`config.mk`:
```
export PLATFORM = ihp-sg13g2
export DESIGN_NAME = lcd_text_sequencer_flat
export DESIGN_NICKNAME = d
export VERILOG_FILES = /design/src/rtl/lcd_pkg.sv /design/src/rtl/lcd_text_sequencer_if.sv /design/src/rtl/lcd_byte_xfer.sv /design/src/rtl/lcd_text_sequencer.sv /design/src/flat_wrapper.sv
export SDC_FILE = /design/constraint.sdc
export NUM_CORES = 1
export LEC_CHECK = 0
export ABC_CLOCK_PERIOD_IN_PS = 3600
export CORE_AREA = 22 22 352 355
export DETAILED_ROUTE_END_ITERATION = 12
export DIE_AREA = 0 0 374 377
export DONT_BUFFER_PORTS = 1
export GPL_ROUTABILITY_DRIVEN = 0
export HOLD_SLACK_MARGIN = 0.15
export PLACE_DENSITY_LB_ADDON = 0.05
export RECOVER_POWER = 50
export SYNTH_ARGS = -nofsm -noshare
export SYNTH_HDL_FRONTEND = slang
export SYNTH_SLANG_ARGS = --single-unit
```
`constraint.sdc`:
```
create_clock -name iCLK -period 3.6 [get_ports iCLK]
set_input_delay 0.18 -clock iCLK [delete_from_list [all_inputs] [get_ports iCLK]]
set_output_delay 0.18 -clock iCLK [all_outputs]
set_load 0.02 [all_outputs]
```
`src/rtl/lcd_pkg.sv`:
```
// Shared constants, state encodings and the init command table for the LCD text sequencer.
// Latency: n/a (package only).
// Backpressure: n/a (package only).
package lcd_pkg;

  localparam logic [7:0] LCD_FUNC_SET = 8'h38;
  localparam logic [7:0] LCD_DISP_ON  = 8'h0C;
  localparam logic [7:0] LCD_CLEAR    = 8'h01;
  localparam logic [7:0] LCD_ENTRY    = 8'h06;
  localparam logic [7:0] LCD_LINE1    = 8'h80;
  localparam logic [7:0] LCD_LINE2    = 8'hC0;

  localparam int LCD_COLS    = 16;
  localparam int LCD_ROWS    = 2;
  localparam int INIT_LEN    = 4;
  // One set-address command per row plus every character of that row.
  localparam int REFRESH_LEN = LCD_ROWS * (LCD_COLS + 1);

  typedef enum logic [1:0] {
    SEQ_PWRUP,
    SEQ_INIT,
    SEQ_IDLE,
    SEQ_REFRESH
  } seq_state_t;

  typedef enum logic [2:0] {
    XF_IDLE,
    XF_SETUP,
    XF_PULSE,
    XF_WCLR,
    XF_WDONE,
    XF_GAP
  } xfer_state_t;

  function automatic logic [7:0] init_cmd(input logic [1:0] i);
    logic [7:0] c;
    case (i)
      2'd0:    c = LCD_FUNC_SET;
      2'd1:    c = LCD_DISP_ON;
      2'd2:    c = LCD_CLEAR;
      default: c = LCD_ENTRY;
    endcase
    return c;
  endfunction

endpackage

```
`src/rtl/lcd_text_sequencer_if.sv`:
```
// Host buffer port plus the byte-level link to the LCD write controller.
// Latency: n/a (signal bundle only).
// Backpressure: controller link is Start/Done; host writes are never refused.
interface lcd_text_sequencer_if;
  logic       iWr;
  logic [4:0] iAddr;
  logic [7:0] iChar;
  logic       iRefresh;
  logic       oReady;
  logic       oBusy;
  logic [7:0] oLCD_DATA;
  logic       oLCD_RS;
  logic       oLCD_Start;
  logic       iLCD_Done;

  // Sequencer side.
  modport master (
    input  iWr, iAddr, iChar, iRefresh, iLCD_Done,
    output oReady, oBusy, oLCD_DATA, oLCD_RS, oLCD_Start
  );

  // Host and controller side.
  modport slave (
    output iWr, iAddr, iChar, iRefresh, iLCD_Done,
    input  oReady, oBusy, oLCD_DATA, oLCD_RS, oLCD_Start
  );
endinterface

```
`src/rtl/lcd_byte_xfer.sv`:
```
// Pushes one byte through the controller Start/Done handshake, then waits out the settle gap.
// Latency: SETUP 1 + PULSE 1 + Done wait + gap of CMD_CYC+1 (CLR_CYC+1 for clear) cycles; ack on last gap cycle.
// Backpressure: caller holds req until ack; a Done that never toggles stalls here until reset.
module lcd_byte_xfer
  import lcd_pkg::*;
#(
  parameter int CMD_CYC = 2000,
  parameter int CLR_CYC = 100000,
  parameter int CNT_W   = 20
) (
  input  logic       clk,
  input  logic       rst,
  input  logic       req,
  input  logic [7:0] byte_val,
  input  logic       rs,
  input  logic       long_gap,
  input  logic       done,
  output logic       ack,
  output logic [7:0] lcd_data,
  output logic       lcd_rs,
  output logic       lcd_start
);

  localparam logic [CNT_W-1:0] CMD_LIM = CNT_W'(CMD_CYC);
  localparam logic [CNT_W-1:0] CLR_LIM = CNT_W'(CLR_CYC);

  xfer_state_t      state, state_nxt;
  logic [7:0]       data_q;
  logic             rs_q;
  logic             long_q;
  logic [CNT_W-1:0] cnt;

  // State register, byte capture at the end of SETUP, and the gap counter.
  always_ff @(posedge clk) begin
    if (rst) begin
      state  <= XF_IDLE;
      data_q <= 8'h00;
      rs_q   <= 1'b0;
      long_q <= 1'b0;
      cnt    <= '0;
    end else begin
      state <= state_nxt;
      // Capturing at the end of SETUP means a buffer write landing on that
      // same edge does not disturb the byte already on the bus.
      if (state == XF_SETUP) begin
        data_q <= byte_val;
        rs_q   <= rs;
        long_q <= long_gap;
      end
      if (state == XF_WDONE && done) begin
        cnt <= '0;
      end else if (state == XF_GAP) begin
        cnt <= cnt + CNT_W'(1);
      end
    end
  end

  // Handshake sequencing: Start stays high from PULSE until Done has been seen low then high.
  always_comb begin
    state_nxt = state;
    ack       = 1'b0;
    lcd_start = 1'b0;
    lcd_data  = data_q;
    lcd_rs    = rs_q;
    case (state)
      XF_IDLE: begin
        if (req) state_nxt = XF_SETUP;
      end
      XF_SETUP: begin
        lcd_data  = byte_val;
        lcd_rs    = rs;
        state_nxt = XF_PULSE;
      end
      XF_PULSE: begin
        lcd_start = 1'b1;
        state_nxt = XF_WCLR;
      end
      XF_WCLR: begin
        // Done may still be high from the previous byte; wait for the
        // controller to acknowledge this edge by dropping it.
        lcd_start = 1'b1;
        if (!done) state_nxt = XF_WDONE;
      end
      XF_WDONE: begin
        lcd_start = 1'b1;
        if (done) state_nxt = XF_GAP;
      end
      XF_GAP: begin
        if (cnt >= (long_q ? CLR_LIM : CMD_LIM)) begin
          ack       = 1'b1;
          state_nxt = XF_IDLE;
        end
      end
      default: state_nxt = XF_IDLE;
    endcase
  end

endmodule

```
`src/rtl/lcd_text_sequencer.sv`:
```
// Power-up wait, init command list, then full-screen refreshes of a 2x16 character buffer.
// Latency: refresh starts the cycle after iRefresh in IDLE; each byte costs one lcd_byte_xfer round.
// Backpressure: paced by controller Done; refresh requests while busy collapse into one pending refresh.
module lcd_text_sequencer
  import lcd_pkg::*;
#(
  parameter int PWRUP_CYC = 750000,
  parameter int CMD_CYC   = 2000,
  parameter int CLR_CYC   = 100000,
  parameter int CNT_W     = 20
) (
  input  logic                 iCLK,
  input  logic                 Reset,
  lcd_text_sequencer_if.master bus
);

  localparam logic [CNT_W-1:0] PWRUP_LIM = CNT_W'(PWRUP_CYC);
  localparam logic [5:0]       INIT_END  = 6'(INIT_LEN - 1);
  localparam logic [5:0]       LINE2_IDX = 6'(LCD_COLS + 1);
  localparam logic [5:0]       REF_END   = 6'(REFRESH_LEN - 1);

  seq_state_t       state, state_nxt;
  logic [5:0]       idx;
  logic [CNT_W-1:0] pwr_cnt;
  logic             pending;
  logic             ready;
  logic [7:0]       char_buf [LCD_ROWS*LCD_COLS];

  logic             req;
  logic             ack;
  logic [7:0]       byte_val;
  logic             rs;
  logic             long_gap;
  logic [4:0]       rd_addr;

  // Screen buffer: cleared to spaces on reset, host may write in any state.
  always_ff @(posedge iCLK) begin
    if (Reset) begin
      for (int i = 0; i < LCD_ROWS*LCD_COLS; i++) char_buf[i] <= 8'h20;
    end else if (bus.iWr) begin
      char_buf[bus.iAddr] <= bus.iChar;
    end
  end

  // Top state, transfer index, power-up counter, ready and pending-refresh flags.
  always_ff @(posedge iCLK) begin
    if (Reset) begin
      state   <= SEQ_PWRUP;
      idx     <= 6'd0;
      pwr_cnt <= '0;
      pending <= 1'b0;
      ready   <= 1'b0;
    end else begin
      state <= state_nxt;
      if (state == SEQ_PWRUP) pwr_cnt <= pwr_cnt + CNT_W'(1);
      if (ack) begin
        if ((state == SEQ_INIT && idx == INIT_END) ||
            (state == SEQ_REFRESH && idx == REF_END)) begin
          idx <= 6'd0;
        end else begin
          idx <= idx + 6'd1;
        end
      end
      if (state == SEQ_INIT && ack && idx == INIT_END) ready <= 1'b1;
      // IDLE always consumes the pending request as it leaves for REFRESH.
      if (state == SEQ_IDLE) pending <= 1'b0;
      else if (bus.iRefresh) pending <= 1'b1;
    end
  end

  // Next-state and byte selection: init table in INIT, address commands and buffer in REFRESH.
  always_comb begin
    state_nxt = state;
    req       = 1'b0;
    byte_val  = 8'h00;
    rs        = 1'b0;
    rd_addr   = 5'd0;
    case (state)
      SEQ_PWRUP: begin
        if (pwr_cnt >= PWRUP_LIM) state_nxt = SEQ_INIT;
      end
      SEQ_INIT: begin
        req      = 1'b1;
        byte_val = init_cmd(idx[1:0]);
        if (ack && idx == INIT_END) state_nxt = SEQ_REFRESH;
      end
      SEQ_IDLE: begin
        if (bus.iRefresh || pending) state_nxt = SEQ_REFRESH;
      end
      SEQ_REFRESH: begin
        req = 1'b1;
        if (idx == 6'd0) begin
          byte_val = LCD_LINE1;
        end else if (idx == LINE2_IDX) begin
          byte_val = LCD_LINE2;
        end else begin
          rs       = 1'b1;
          // Skip the one (line 1) or two (line 2) address commands ahead of this char.
          rd_addr  = (idx < LINE2_IDX) ? 5'(idx - 6'd1) : 5'(idx - 6'd2);
          byte_val = char_buf[rd_addr];
        end
        if (ack && idx == REF_END) state_nxt = SEQ_IDLE;
      end
      default: state_nxt = SEQ_PWRUP;
    endcase
  end

  assign long_gap   = !rs && (byte_val == LCD_CLEAR);
  assign bus.oReady = ready;
  assign bus.oBusy  = (state != SEQ_IDLE);

  lcd_byte_xfer #(
    .CMD_CYC (CMD_CYC),
    .CLR_CYC (CLR_CYC),
    .CNT_W   (CNT_W)
  ) u_xfer (
    .clk       (iCLK),
    .rst       (Reset),
    .req       (req),
    .byte_val  (byte_val),
    .rs        (rs),
    .long_gap  (long_gap),
    .done      (bus.iLCD_Done),
    .ack       (ack),
    .lcd_data  (bus.oLCD_DATA),
    .lcd_rs    (bus.oLCD_RS),
    .lcd_start (bus.oLCD_Start)
  );

endmodule

```
`src/flat_wrapper.sv`:
```
// flat-port wrapper written by rule: the top's interface ports become plain ports
module lcd_text_sequencer_flat import lcd_pkg::*;
#(
  parameter int PWRUP_CYC = 750000,
  parameter int CMD_CYC   = 2000,
  parameter int CLR_CYC   = 100000,
  parameter int CNT_W     = 20
)
  (iCLK, Reset, bus_iWr, bus_iAddr, bus_iChar, bus_iRefresh, bus_iLCD_Done, bus_oReady, bus_oBusy, bus_oLCD_DATA, bus_oLCD_RS, bus_oLCD_Start);
  lcd_text_sequencer_if bus_i ();
  input  logic iCLK;
  input  logic Reset;
  input wire logic [$bits(bus_i.iWr)-1:0] bus_iWr;
  input wire logic [$bits(bus_i.iAddr)-1:0] bus_iAddr;
  input wire logic [$bits(bus_i.iChar)-1:0] bus_iChar;
  input wire logic [$bits(bus_i.iRefresh)-1:0] bus_iRefresh;
  input wire logic [$bits(bus_i.iLCD_Done)-1:0] bus_iLCD_Done;
  output wire logic [$bits(bus_i.oReady)-1:0] bus_oReady;
  output wire logic [$bits(bus_i.oBusy)-1:0] bus_oBusy;
  output wire logic [$bits(bus_i.oLCD_DATA)-1:0] bus_oLCD_DATA;
  output wire logic [$bits(bus_i.oLCD_RS)-1:0] bus_oLCD_RS;
  output wire logic [$bits(bus_i.oLCD_Start)-1:0] bus_oLCD_Start;
  assign bus_i.iWr = bus_iWr;
  assign bus_i.iAddr = bus_iAddr;
  assign bus_i.iChar = bus_iChar;
  assign bus_i.iRefresh = bus_iRefresh;
  assign bus_i.iLCD_Done = bus_iLCD_Done;
  assign bus_oReady = bus_i.oReady;
  assign bus_oBusy = bus_i.oBusy;
  assign bus_oLCD_DATA = bus_i.oLCD_DATA;
  assign bus_oLCD_RS = bus_i.oLCD_RS;
  assign bus_oLCD_Start = bus_i.oLCD_Start;
  lcd_text_sequencer #(.PWRUP_CYC(PWRUP_CYC), .CMD_CYC(CMD_CYC), .CLR_CYC(CLR_CYC), .CNT_W(CNT_W)) u_core (.iCLK(iCLK), .Reset(Reset), .bus(bus_i));
endmodule
```
== Word-level counts from Yosys, hierarchy flattened ==
Memory sizes are Yosys's and may differ from the RTL's.
Index checks and enable logic that the tools add are counted.
Storage, ports and cells
  flip-flop bits (word level): 63
  memory bits (writable): 256
  input bits: 18
  output and inout bits: 12
  logic and storage cells: 98
  memories kept: 1
Memory list
  u_core.char_buf: words 32, bits a word 8, rd ports 1, clocked after memory_dff 0, wr ports 32, RTL line lcd_text_sequencer.sv:27  | logic [7:0] char_buf [LCD_ROWS*LCD_COLS];
Cells by class
  add/sub/neg operators: 5
  $lt $le $gt $ge: 3
  equality and inequality tests: 23
  mux-type cells: 34
  reduce and logical (&&, ||, !) cells: 22
Operators with widths (count)
  $add A20 B1 Y20 const B: 2
  $mux W8: 4
  $ge A20 B17 Y1: 1
  $ge A20 B20 Y1 const B: 1
  $pmux W3 S6: 1
  $pmux W6 S3: 1
  $mux W17: 1
  $pmux W8 S2: 1
  $mux W1: 14
  $ne A2 B2 Y1 const B: 7
  $mux W3: 4
  $mux W5: 2
  $eq A8 B1 Y1 const B: 1
  $logic_and A1 B1 Y1: 8
  $mux W2: 4
  $pmux W2 S4: 1
  $reduce_and A4 Y1: 2
  $reduce_or A8 Y1: 1
  $add A6 B1 Y6 const B: 1
  $eq A2 B2 Y1 const B: 3
  $eq A3 B2 Y1 const B: 2
  $eq A3 B3 Y1 const B: 2
  $eq A6 B2 Y1 const B: 1
  $eq A6 B5 Y1 const B: 1
  other kinds (15): 21

== Longest topological paths before layout ==
Gate-level depths: netlist of run 1.
An unclocked memory read counts as a cell.
  word-level depth: 8
  gate-level depth with buffers: 13

== Cells and area by module ==
A second synthesis of run 1 with hierarchy kept.
Second synthesis, totals
  cell total of the unflattened synthesis: 1700
  area, all modules: 30378.4 um^2
By module, submodules not included
  lcd_text_sequencer: instances 1, cells each 1526, area an instance 27297.5 um^2, sequential area each 14010.8 um^2
  lcd_byte_xfer: instances 1, cells each 174, area an instance 3080.9 um^2, sequential area each 1616.6 um^2

== Worst setup path after synthesis of run 1 ==
OpenSTA, ideal clock, no wires.
  path type: register to register
  start: reg u_core.idx[5]
  end: reg u_core.u_xfer.data_q[5]
  library setup time: 0.119 ns
  arrival: 1.639 ns
  data required time: 3.481 ns
  slack: 1.842 ns
  cell stages (with the launch flop): 13
  buffers on the path: 5
  cells stage by stage: dfrbpq_1 > buf_4 > nor2_1 > buf_4 > or3_1 > buf_2 > nand2_2 > buf_4 > buf_4 > mux4_1 > a221oi_1 > a221oi_1 > and2_1
On the way
  cells in the longest elaborated chain, start to end: 7
  elaborated cells on any way between the ends: 9
  classes of those cells: order compare: 1; eq/ne: 1; mux: 5; reduce/logical: 1; memory: 1
RTL lines
  from (decl): RTL line lcd_text_sequencer.sv:23  | logic [5:0] idx;
  from (signal assigned): RTL line lcd_text_sequencer.sv:61  | idx <= idx + 6'd1;
  $lt A6 B5 Y1: RTL line lcd_text_sequencer.sv:99  | rd_addr = (idx < LINE2_IDX) ? 5'(idx - 6'd1) : 5'(idx - 6'd2);
  $mux W5: RTL line lcd_text_sequencer.sv:99
  $mem_v2 Z32 W8
  $mux W8: RTL line lcd_text_sequencer.sv:94  | end else if (idx == LINE2_IDX) begin
  $mux W8 *: RTL line lcd_text_sequencer.sv:92  | if (idx == 6'd0) begin
  $pmux W8 S2 *: RTL line lcd_text_sequencer.sv:78  | case (state)
  $mux W8 *
  via bus_oLCD_DATA[5]: RTL line flat_wrapper.sv:20  | output wire logic [$bits(bus_i.oLCD_DATA)-1:0] bus_oLCD_DATA;
  to (signal assigned): RTL line lcd_byte_xfer.sv:46  | data_q <= byte_val;
  to (decl): RTL line lcd_byte_xfer.sv:28  | logic [7:0] data_q;
The timed path passes the listed nets; every way through them passes the cells marked *.
A chain may end at the register's enable or synchronous reset.

== Final worst setup path of run 1 ==
  start: reg u_core.idx[0]
  end: out bus_oLCD_DATA[5]
On the way
  cells in the longest elaborated chain, start to end: 7
  elaborated cells on any way between the ends: 15
  classes of those cells: add/sub: 2; order compare: 1; eq/ne: 3; mux: 6; reduce/logical: 2; memory: 1
RTL lines (RTL line)
  $sub A5 B2 Y5, or another cell as far along: lcd_text_sequencer.sv:99
  $mux W5: lcd_text_sequencer.sv:99
  $mem_v2 Z32 W8
  $mux W8: lcd_text_sequencer.sv:94
  $mux W8: lcd_text_sequencer.sv:92
  $pmux W8 S2 *: lcd_text_sequencer.sv:78
  $mux W8 *
  to (decl): flat_wrapper.sv:20
Every way passes the cells marked *; elsewhere a longest branch is shown, timed or not.

==> results of run 1 <==
==> worst reg2reg max path: stages (launching register included) <==
cell,delay [ns]
dfrbpq_1,0.25
nor2b_2,0.19
buf_1,0.21
a21o_1,0.30
and2_1,0.33
buf_1,0.29
mux4_1,0.27
a21oi_1,0.09
or2_1,0.12
a221oi_1,0.35
and2_1,0.17
==> report_power, final <==
group	switching [mW]	internal, mW
logic	0.162	0.0434
registers	0.0127	4.78
clock network	1.12	1.98
==> cells in the mapped netlist (all sizes together) (10+ instances only) <==
master  count
nor2      115
inv        50
mux4       32
and2       26
nand3      41
a221oi     34
mux2       55
a22oi      26
a21o       26
nand2b     29
nand4      23
a21oi      72
nor2b      35
nor3       90
nor4       25
xor2       20
nand3b     10
nand2     468
buf       242
xnor2      26
or2        16
o21ai     240
dfrbpq    319
and3       11
==> worst min-delay path by stage <==
stage,end,slack (ns),cells after the start
5_1_grt,u_core.char_buf[0][4]$_SDFFCE_PN0P_,0.16,3
3_5_place_dp,u_core.u_xfer.state[0]$_SDFFE_PP0P_,0.28,1
2_1_floorplan,u_core.char_buf[27][6]$_SDFFCE_PN0P_,0.27,2
6_report,u_core.char_buf[0][4]$_SDFFCE_PN0P_,0.17,3
3_3_place_gp,u_core.char_buf[5][2]$_SDFFCE_PN0P_,0.28,2
4_1_cts,u_core.char_buf[8][4]$_SDFFCE_PN0P_,0.15,4
==> cell usage in the layout, fill, tap and decap left out, types with 49 or more instances in the layout <==
cell	count
a21oi_1	72
tiehi	319
o21ai_1	240
nor3_1	88
mux2_1	55
dfrbpq_1	319
nor2_1	115
inv_1	51
buf_16	49
buf_1	232
nand2_1	467
==> routing by layer <==
| layer | vias to the layer above | wire length [microns] | GRT usage | share of wire |
|---|---|---|---|---|
| Metal5 | - | 56 | 0 | 0.00060 |
| Metal4 | 6 | 2690 | 0.00203 | 0.029 |
| Metal3 | 307 | 44400 | 0.142 | 0.48 |
| Metal2 | 7058 | 46100 | 0.192 | 0.49 |
| Metal1 | 7682 | - | - | - |
==> sequential cells by signal, indices dropped and copies added (netlist names) <==
signal                count
u_core.pwr_cnt           20
u_core.u_xfer.data_q      8
u_core.char_buf         256
u_core.u_xfer.state       3
u_core.u_xfer.cnt        20
u_core.u_xfer.rs_q        1
u_core.idx                6
u_core.state              2
u_core.u_xfer.long_q      1
u_core.bus.oReady         1
u_core.pending            1
==> what timing repair did <==
action                                  4_1_cts  5_1_grt
gates resized for setup                       0        0
setup buffers                                 0        2
hold buffers                                 17        0
hold endpoints to repair                    283        0
endpoints found under the setup margin        0        5
==> final cells by class <==
type                       count  area, sq um  share of cell area
sequential                   319        15600               0.424
antenna                        1         5.44            0.000148
clock inverter                 1         5.44            0.000148
inverter                      50          272             0.00739
tie                          319         2320              0.0628
multi-input combinational   1438        14300               0.388
clock buffer                  49         2220              0.0603
timing repair buffer         261         2100              0.0569
==> cell families (layout without fill, tap and decap cells) <==
| group | count (synthesis) | in the layout | share of synthesized area |
|---|---|---|---|
| xor+xnor | 46 | 46 | 0.0206 |
| simple gates | 907 | 907 | 0.232 |
| mux | 87 | 87 | 0.0685 |
| compound gates | 398 | 398 | 0.122 |
| buf+inv | 292 | 361 | 0.0744 |
| other cells | 1 | 320 | 0.000224 |
| flops | 319 | 319 | 0.483 |
==> reports/summary.txt, run 1 <==
outcome - complete, no violations
largest net degree at the start of global routing - 72
CTS Buf Count - 49
n_taps - 0
Residual DRC - 0
Levels on crit path - 10
Syn Std Cell Area - 32400 sq um
global-route wire length before repair - 127 mm
cell chain of the critical path - nor2b_2 -> buf_1 -> a21o_1 -> and2_1 -> buf_1 -> mux4_1 -> a21oi_1 -> or2_1 -> a221oi_1 -> buf_1
final setup fails - 0
unrepaired setup endpoints after global routing - false
initial antenna violation count - 1
CP peak stage delay - 0.35 ns
vias - 15100
Synth area leader - dfrbpq_1
vias per inst - 6.17
total gr overflow - 0
vias in the first global route - 15100
Hold Vio Cnt, Final - 0
Crit Path Category - reg2out
Buffers on Ports - 0
Core Box Area - 108000 sq um
Hold Slack - 0.168 ns
Starting DRT DRC Count - 866
number of fillers in the final layout - 7131
Synth Instances - 2050
Seq cells post-synth - 319
reg2reg setup slack - 0.93 ns
detailed placer's ending HPWL - 66.9 mm
max-slew violations - 0
Worst R2R Start - u_core.idx[0]$_SDFFE_PP0P_
CP required - 3.42 ns
post-synth top area share - 0.483
nets - 2456
Layout Cells excl Fill - 2438
Final period util - 0.853
crit start category - flip-flop
area delta synth->final - 13.9%
clk buf depth - 3
crit path launch - u_core.idx[0]$_SDFFE_PP0P_
Seq/Total Area, Yosys - 0.483
CTS Sinks - 319
max frequency - 326 MHz
min Tclk post-route - 3.07 ns
final setup TNS - 0 ns
drt wl/cell - 38.3 microns
drt pass-1 iters - 5
Mean Syn Cell Area - 15.8 sq um
critical path's top delay family - compound AO/OA/AOI/OAI gates
dpl ws - 0.418 ns
final core area utilization - 0.340
CP endpoint - bus_oLCD_DATA[5]
dpl cells - 2318
root buf cell - buf_16
max-fanout violation count - 0
Tot Pwr - 8.10 mW
io pins - 30
Die X - 374 microns
Clock Pin Slew Worst Setup and Hold Paths - 0.03 ns
final wirelength - 93.3 mm
placed inst area - 34000 sq um
Worst path slowest cell - a221oi_1
Yosys cell types - 36
Synth area leaders - dfrbpq_1 48%, nand2_1 10%, o21ai_1 6.7%
Die ar. - 141000 sq um
P per Cell Area - 220 nW/um^2
synthesis warning total - 1
Setup WS post-layout - 0.528 ns
GR Util All Layers - 0.0828
predominant post-synthesis flop cell - dfrbpq_1
Worst Path Max Fanout - 8
CTS tree - done
FF-to-FF path depth - 10
Clock Latency Late Sink - 0.29 ns
Hold Startpoint - bus_iAddr[4]
initial core utilization - 0.298
remaining antenna violation count after routing - 0
reg2reg end - u_core.u_xfer.data_q[5]$_SDFF_PP0_
htree depth - 3
share of post-route cells with drive strength above 1 - 0.0275
Worst VDD drop - 26.6 mV
Die H - 377 microns
fin area - 36800 sq um
leakage power - 4600 nW
most used cell, CP - buf_1
Max-slew headroom - 0.715
crit end category - output pin
Clock Skew - 0.00742 ns
Hold Crit Class - in2reg
Row Count - 87
Max Cap Viol - 0
WP data arrival - 2.89 ns
WP buf/inv - 3
Worst Tran Pin Value - 0.715 ns
(Power assumes the default switching activity.)
==> inputs of run 2 (changes only) <==
--- a/config.mk
+++ b/config.mk
@@ -6,9 +6,9 @@
 export NUM_CORES = 1
 export LEC_CHECK = 0
 export ABC_CLOCK_PERIOD_IN_PS = 3600
-export CORE_AREA = 22 22 352 355
+export CORE_AREA = 22 22 278 281
 export DETAILED_ROUTE_END_ITERATION = 12
-export DIE_AREA = 0 0 374 377
+export DIE_AREA = 0 0 300 303
 export DONT_BUFFER_PORTS = 1
 export GPL_ROUTABILITY_DRIVEN = 0
 export HOLD_SLACK_MARGIN = 0.15
==> run 2 against run 1 <==
Clock skew increased by 0.0022 ns. Cell area fell by 0.71%. Count of clock-buffer cells in the layout stayed put. Critical endpoint is now bus_oLCD_DATA[2].
==> reports/summary.txt, run 2 (synthesis gave the netlist of run 1 again) <==
Metal3 wire length - 36.2 mm
Worst Path Max Fanout - 8
Tot Pwr - 7.82 mW
final core area utilization - 0.556
Die H - 303 microns
FF/Latch Area - 15600 sq um
final setup fails - 0
CP required - 3.42 ns
Final period util - 0.873
drt pass-1 iters - 5
Worst path slowest cell - nor4_1
Reg with most FFs - u_core.char_buf
global-route wire length before repair - 113 mm
Starting DRT DRC Count - 1043
Levels on crit path - 12
CTS tree - done
final setup TNS - 0 ns
vias in the first global route - 15000
min Tclk post-route - 3.14 ns
outcome - complete, no violations
max frequency - 318 MHz
Hold Vio Cnt, Final - 0
fin area - 36600 sq um
Clock Skew - 0.00966 ns
largest net degree at the start of global routing - 71
WP buf/inv - 4
Hold Path Depth - 3
leakage power - 1980 nW
remaining antenna violation count after routing - 0
FF-to-FF path depth - 11
vias per inst - 6.31
placed inst area - 33900 sq um
max-fanout violation count - 0
Die X - 300 microns
Max-slew headroom - 0.620
Largest regs - u_core.char_buf x256, u_core.pwr_cnt x20, u_core.u_xfer.cnt x20
clk buf depth - 3
Post-CTS Setup Repair Bufs - 0
WP data arrival - 2.96 ns
max FFs per register - 256
vias - 15400
total gr overflow - 0
Residual DRC - 0
Core Box Area - 65800 sq um
detailed placer's ending HPWL - 57.7 mm
Row Count - 68
htree depth - 3
Clock Latency Late Sink - 0.32 ns
unrepaired setup endpoints after global routing - false
root buf cell - buf_8
crit start category - flip-flop
most common cell after layout, fill and taps aside - nand2_1
crit end category - output pin
number of fillers in the final layout - 3652
Buffers on Ports - 0
Metal4 routed wirelength - 4.42 mm
Clock Pin Slew Worst Setup and Hold Paths - 0.03 ns
cell chain of the critical path - nor2b_2 -> buf_1 -> a21o_1 -> buf_2 -> and2_1 -> buf_2 -> buf_1 -> nor2_1 -> a22oi_1 -> a221oi_1 -> nor4_1 -> nor2_1
area of the multi-input gates - 14300 sq um
initial antenna violation count - 0
Crit Path Category - reg2out
n_taps - 0
P per Cell Area - 214 nW/um^2
Max Cap Viol - 0
initial core utilization - 0.492
critical path's top delay family - simple AND/OR/NAND/NOR gates
nets - 2451
share of post-route cells with drive strength above 1 - 0.0247
GR Util All Layers - 0.108
area delta synth->final - 13.0%
final wirelength - 79.7 mm
CTS Sinks - 319
io pins - 30
Worst Tran Pin Value - 0.952 ns
drt wl/cell - 32.8 microns
CTS Buf Count - 49
commonest cells after routing, fill and taps aside - 467 x nand2_1, 319 x dfrbpq_1, 319 x tiehi
CP peak stage delay - 0.42 ns
Metal2 WL - 38.8 mm
max-slew violations - 0
Hold Crit Class - in2reg
Die ar. - 90900 sq um
diode count - 0
Worst VDD drop - 8.46 mV
==> run 2: changes by cell type in the layout (fill, tap and decap cells not counted), sizes merged <==
| cell | change |
|---|---|
| buf | -6 |
| dlygate4sd3 | +1 |
| antennanp | -1 |
==> run 2: per-layer routing <==
metal | share of wire | vias to the layer above | GRT usage
Metal5 | 0.0045 | - | 0.00170
Metal4 | 0.055 | 15 | 0.00738
Metal3 | 0.45 | 542 | 0.176
Metal2 | 0.49 | 7133 | 0.256
Metal1 | - | 7666 | -
==> run 2: cell type report <==
type                    instances  area share
repair buffers                256      0.0555
tie cells                     319      0.0633
inverters                      50     0.00744
clock buffers                  49      0.0554
multi-input cells            1438       0.391
clock inverters                 1    0.000149
flip-flops and latches        319       0.427
==> run 2: power breakdown <==
group / internal, mW / switching (mW)
combinational: 0.0444 / 0.158
clock: 1.79 / 1.03
sequential: 4.78 / 0.0118
==> run 2: final timing paths <==
check,from,slack [ns],end
hold reg to reg,u_core.char_buf[29][4]$_SDFFCE_PN0P_,0.29,u_core.char_buf[29][4]$_SDFFCE_PN0P_
setup / recovery,u_core.idx[0]$_SDFFE_PP0P_,0.46,bus_oLCD_DATA[2]
hold / removal,bus_iAddr[3],0.16,u_core.char_buf[2][3]$_SDFFCE_PN0P_
setup reg to reg,u_core.idx[4]$_SDFFE_PP0P_,0.86,u_core.u_xfer.data_q[0]$_SDFF_PP0_
==> run 2: stage by stage <==
stage          setup slack [ns]  instances  hold WS (ns)
6_report                  0.457       2432         0.159
5_1_grt                   0.251       2432         0.154
4_1_cts                   0.528       2378         0.151
3_5_place_dp              0.898       2310         0.287
3_3_place_gp              0.927       2310         0.281
2_1_floorplan              1.84       2368         0.270
==> run 2: tightest hold or removal path, cell delays in order <==
cell	delay, ns
nor4_1	0.13
nand2_1	0.08
o21ai_1	0.05
==> run 2: repair_timing <==
| item | CTS | global route |
|---|---|---|
| hold buffers | 18 | 0 |
| gates resized for setup | 0 | 0 |
| hold endpoints to repair | 285 | 0 |
==> inputs of run 3 (changes only) <==
--- a/config.mk
+++ b/config.mk
@@ -6,9 +6,9 @@
 export NUM_CORES = 1
 export LEC_CHECK = 0
 export ABC_CLOCK_PERIOD_IN_PS = 3600
-export CORE_AREA = 22 22 278 281
+export CORE_AREA = 22 22 242 245
 export DETAILED_ROUTE_END_ITERATION = 12
-export DIE_AREA = 0 0 300 303
+export DIE_AREA = 0 0 264 267
 export DONT_BUFFER_PORTS = 1
 export GPL_ROUTABILITY_DRIVEN = 0
 export HOLD_SLACK_MARGIN = 0.15
==> run 3 against run 2 <==
Combinational power about the same. Die area down 22%. Cell count is 0.12% lower. Clock power is essentially flat. Register-to-register slack got worse by 0.29 ns. Fmax fell by 8.0%. Global-route usage up 2.7 points. Utilization is 20 points higher. Non-clock buffer count fell by 6. Cell area about the same. First-iteration DRC count grew 33%. Power about the same. Largest power group unchanged. Highest routed layer unchanged.
==> reports/summary.txt, run 3 (synthesis gave the netlist of run 1 again) <==
n_taps - 0
max FFs per register - 256
final wirelength - 76.6 mm
unrepaired setup endpoints after global routing - false
min Tclk post-route - 3.42 ns
crit end category - output pin
commonest cells after routing, fill and taps aside - 467 x nand2_1, 319 x dfrbpq_1, 319 x tiehi
most used cell, CP - buf_1
Buffers on Ports - 0
cell chain of the critical path - buf_1 -> inv_1 -> a221oi_1 -> buf_1 -> buf_1 -> mux2_1 -> nor3_1 -> nor4_1 -> a22oi_1 -> and4_1 -> a221oi_1
detailed placer's ending HPWL - 55.0 mm
CP required - 3.42 ns
Hold Startpoint - bus_iAddr[3]
most common cell after layout, fill and taps aside - nand2_1
drt pass-1 iters - 5
max-slew violations - 0
initial core utilization - 0.671
Worst Tran Pin Value - 1.06 ns
Hold Path Depth - 3
initial antenna violation count - 0
outcome - complete, no violations
reg2reg setup slack - 0.57 ns
Hold Vio Cnt, Final - 0
root buf cell - buf_8
Hold Crit Class - in2reg
Max-slew headroom - 0.578
CTS Sinks - 319
leakage power - 929 nW
Row Count - 58
max frequency - 293 MHz
reg2reg end - u_core.u_xfer.data_q[0]$_SDFF_PP0_
Crit Path Category - reg2out
Worst Path Max Fanout - 8
max-fanout violation count - 0
Clock Pin Slew Worst Setup and Hold Paths - 0.03 ns
Die ar. - 70500 sq um
crit start category - flip-flop
final core area utilization - 0.759
largest net degree at the start of global routing - 84
CTS Buf Count - 49
Final period util - 0.949
Clock Latency Late Sink - 0.32 ns
final setup fails - 0
share of post-route cells with drive strength above 1 - 0.0251
final setup TNS - 0 ns
Hold Path Sink - u_core.char_buf[1][3]$_SDFFCE_PN0P_
WP data arrival - 3.24 ns
Core Box Area - 48200 sq um
Metal3 wire length - 33.4 mm
Die H - 267 microns
area delta synth->final - 13.0%
io pins - 30
Worst path slowest cell - a221oi_1
nets - 2445
remaining antenna violation count after routing - 0
htree depth - 3
Metal2 WL - 37.0 mm
clk buf depth - 3
global-route wire length before repair - 110 mm
Max Cap Viol - 0
Largest regs - u_core.char_buf x256, u_core.pwr_cnt x20, u_core.u_xfer.cnt x20
Starting DRT DRC Count - 1385
CTS tree - done
Clock Skew - 0.0134 ns
WP buf/inv - 4
Die X - 264 microns
critical path's top delay family - compound AO/OA/AOI/OAI gates
total gr overflow - 0
CP peak stage delay - 0.87 ns
FF-to-FF path depth - 11
number of fillers in the final layout - 2041
vias in the first global route - 15000
vias per inst - 6.51
Worst R2R Start - u_core.idx[4]$_SDFFE_PP0P_
Metal4 routed wirelength - 5.89 mm
Worst VDD drop - 7.35 mV
vias - 15800
GR Util All Layers - 0.135
P per Cell Area - 214 nW/um^2
Residual DRC - 0
drt wl/cell - 31.5 microns
Reg with most FFs - u_core.char_buf
## run 3: worst max path at each step
stage	start	to	slack (ns)	cells after the start
6_report	u_core.idx[4]$_SDFFE_PP0P_	bus_oLCD_DATA[3]	0.18	11
5_1_grt	u_core.idx[4]$_SDFFE_PP0P_	bus_oLCD_DATA[3]	0.006	11
4_1_cts	u_core.idx[4]$_SDFFE_PP0P_	bus_oLCD_DATA[3]	0.26	11
3_5_place_dp	u_core.idx[4]$_SDFFE_PP0P_	bus_oLCD_DATA[3]	0.62	11
3_3_place_gp	u_core.idx[4]$_SDFFE_PP0P_	bus_oLCD_DATA[3]	0.78	11
2_1_floorplan	u_core.idx[5]$_SDFFE_PP0P_	u_core.u_xfer.data_q[5]$_SDFF_PP0_	1.84	12
## run 3: power breakdown
part | switching (mW) | internal, mW | total, mW
combinational | 0.155 | 0.0442 | 0.200
clock | 1.03 | 1.79 | 2.82
sequential | 0.0121 | 4.78 | 4.79
## run 3: stage by stage
stage	instances	hold WS [ns]	setup WS (ns)	cell area [sq um]	total power, mW
finish	2429	0.166	0.182	36600	7.82
global route	2426	0.168	0.00648	36600	7.95
CTS	2375	0.151	0.258	36200	7.78
detailed placement	2308	0.287	0.624	33900	4.95
global placement	2308	0.281	0.776	33900	4.94
floorplan	2368	0.270	1.84	34700	4.95
## run 3: area by class of cell
type | count | area [sq um] | share of cell area
timing repair buffer | 250 | 2000 | 0.0546
multi-input combinational | 1438 | 14300 | 0.391
antenna | 3 | 16.3 | 0.000447
sequential | 319 | 15600 | 0.427
tie | 319 | 2320 | 0.0633
clock buffer | 49 | 2030 | 0.0554
inverter | 50 | 272 | 0.00744
clock inverter | 1 | 5.44 | 0.000149
## run 3: per-layer routing
metal | global-route usage | vias up | share of wire
Metal2 | 0.337 | 7318 | 0.48
Metal5 | 0.000932 | - | 0.0056
Metal3 | 0.211 | 831 | 0.44
Metal1 | - | 7632 | -
Metal4 | 0.00511 | 34 | 0.077
## run 3: worst reg2reg max path, stage delays in order (launching register included)
cell and delay [ns]:
dfrbpq_1 0.28, buf_1 0.19, inv_1 0.18, a221oi_1 0.87, buf_1 0.35, buf_1 0.18, nand2b_1 0.10, nand4_1 0.13
nand4_1 0.08, and4_1 0.22, a22oi_1 0.20, and2_1 0.13
## run 3: repair_timing
item | CTS | global route
setup buffers | 0 | 0
hold buffers | 17 | 0
gates resized for setup | 0 | 0
hold endpoints to repair | 290 | 0
endpoints found under the setup margin | 0 | 0
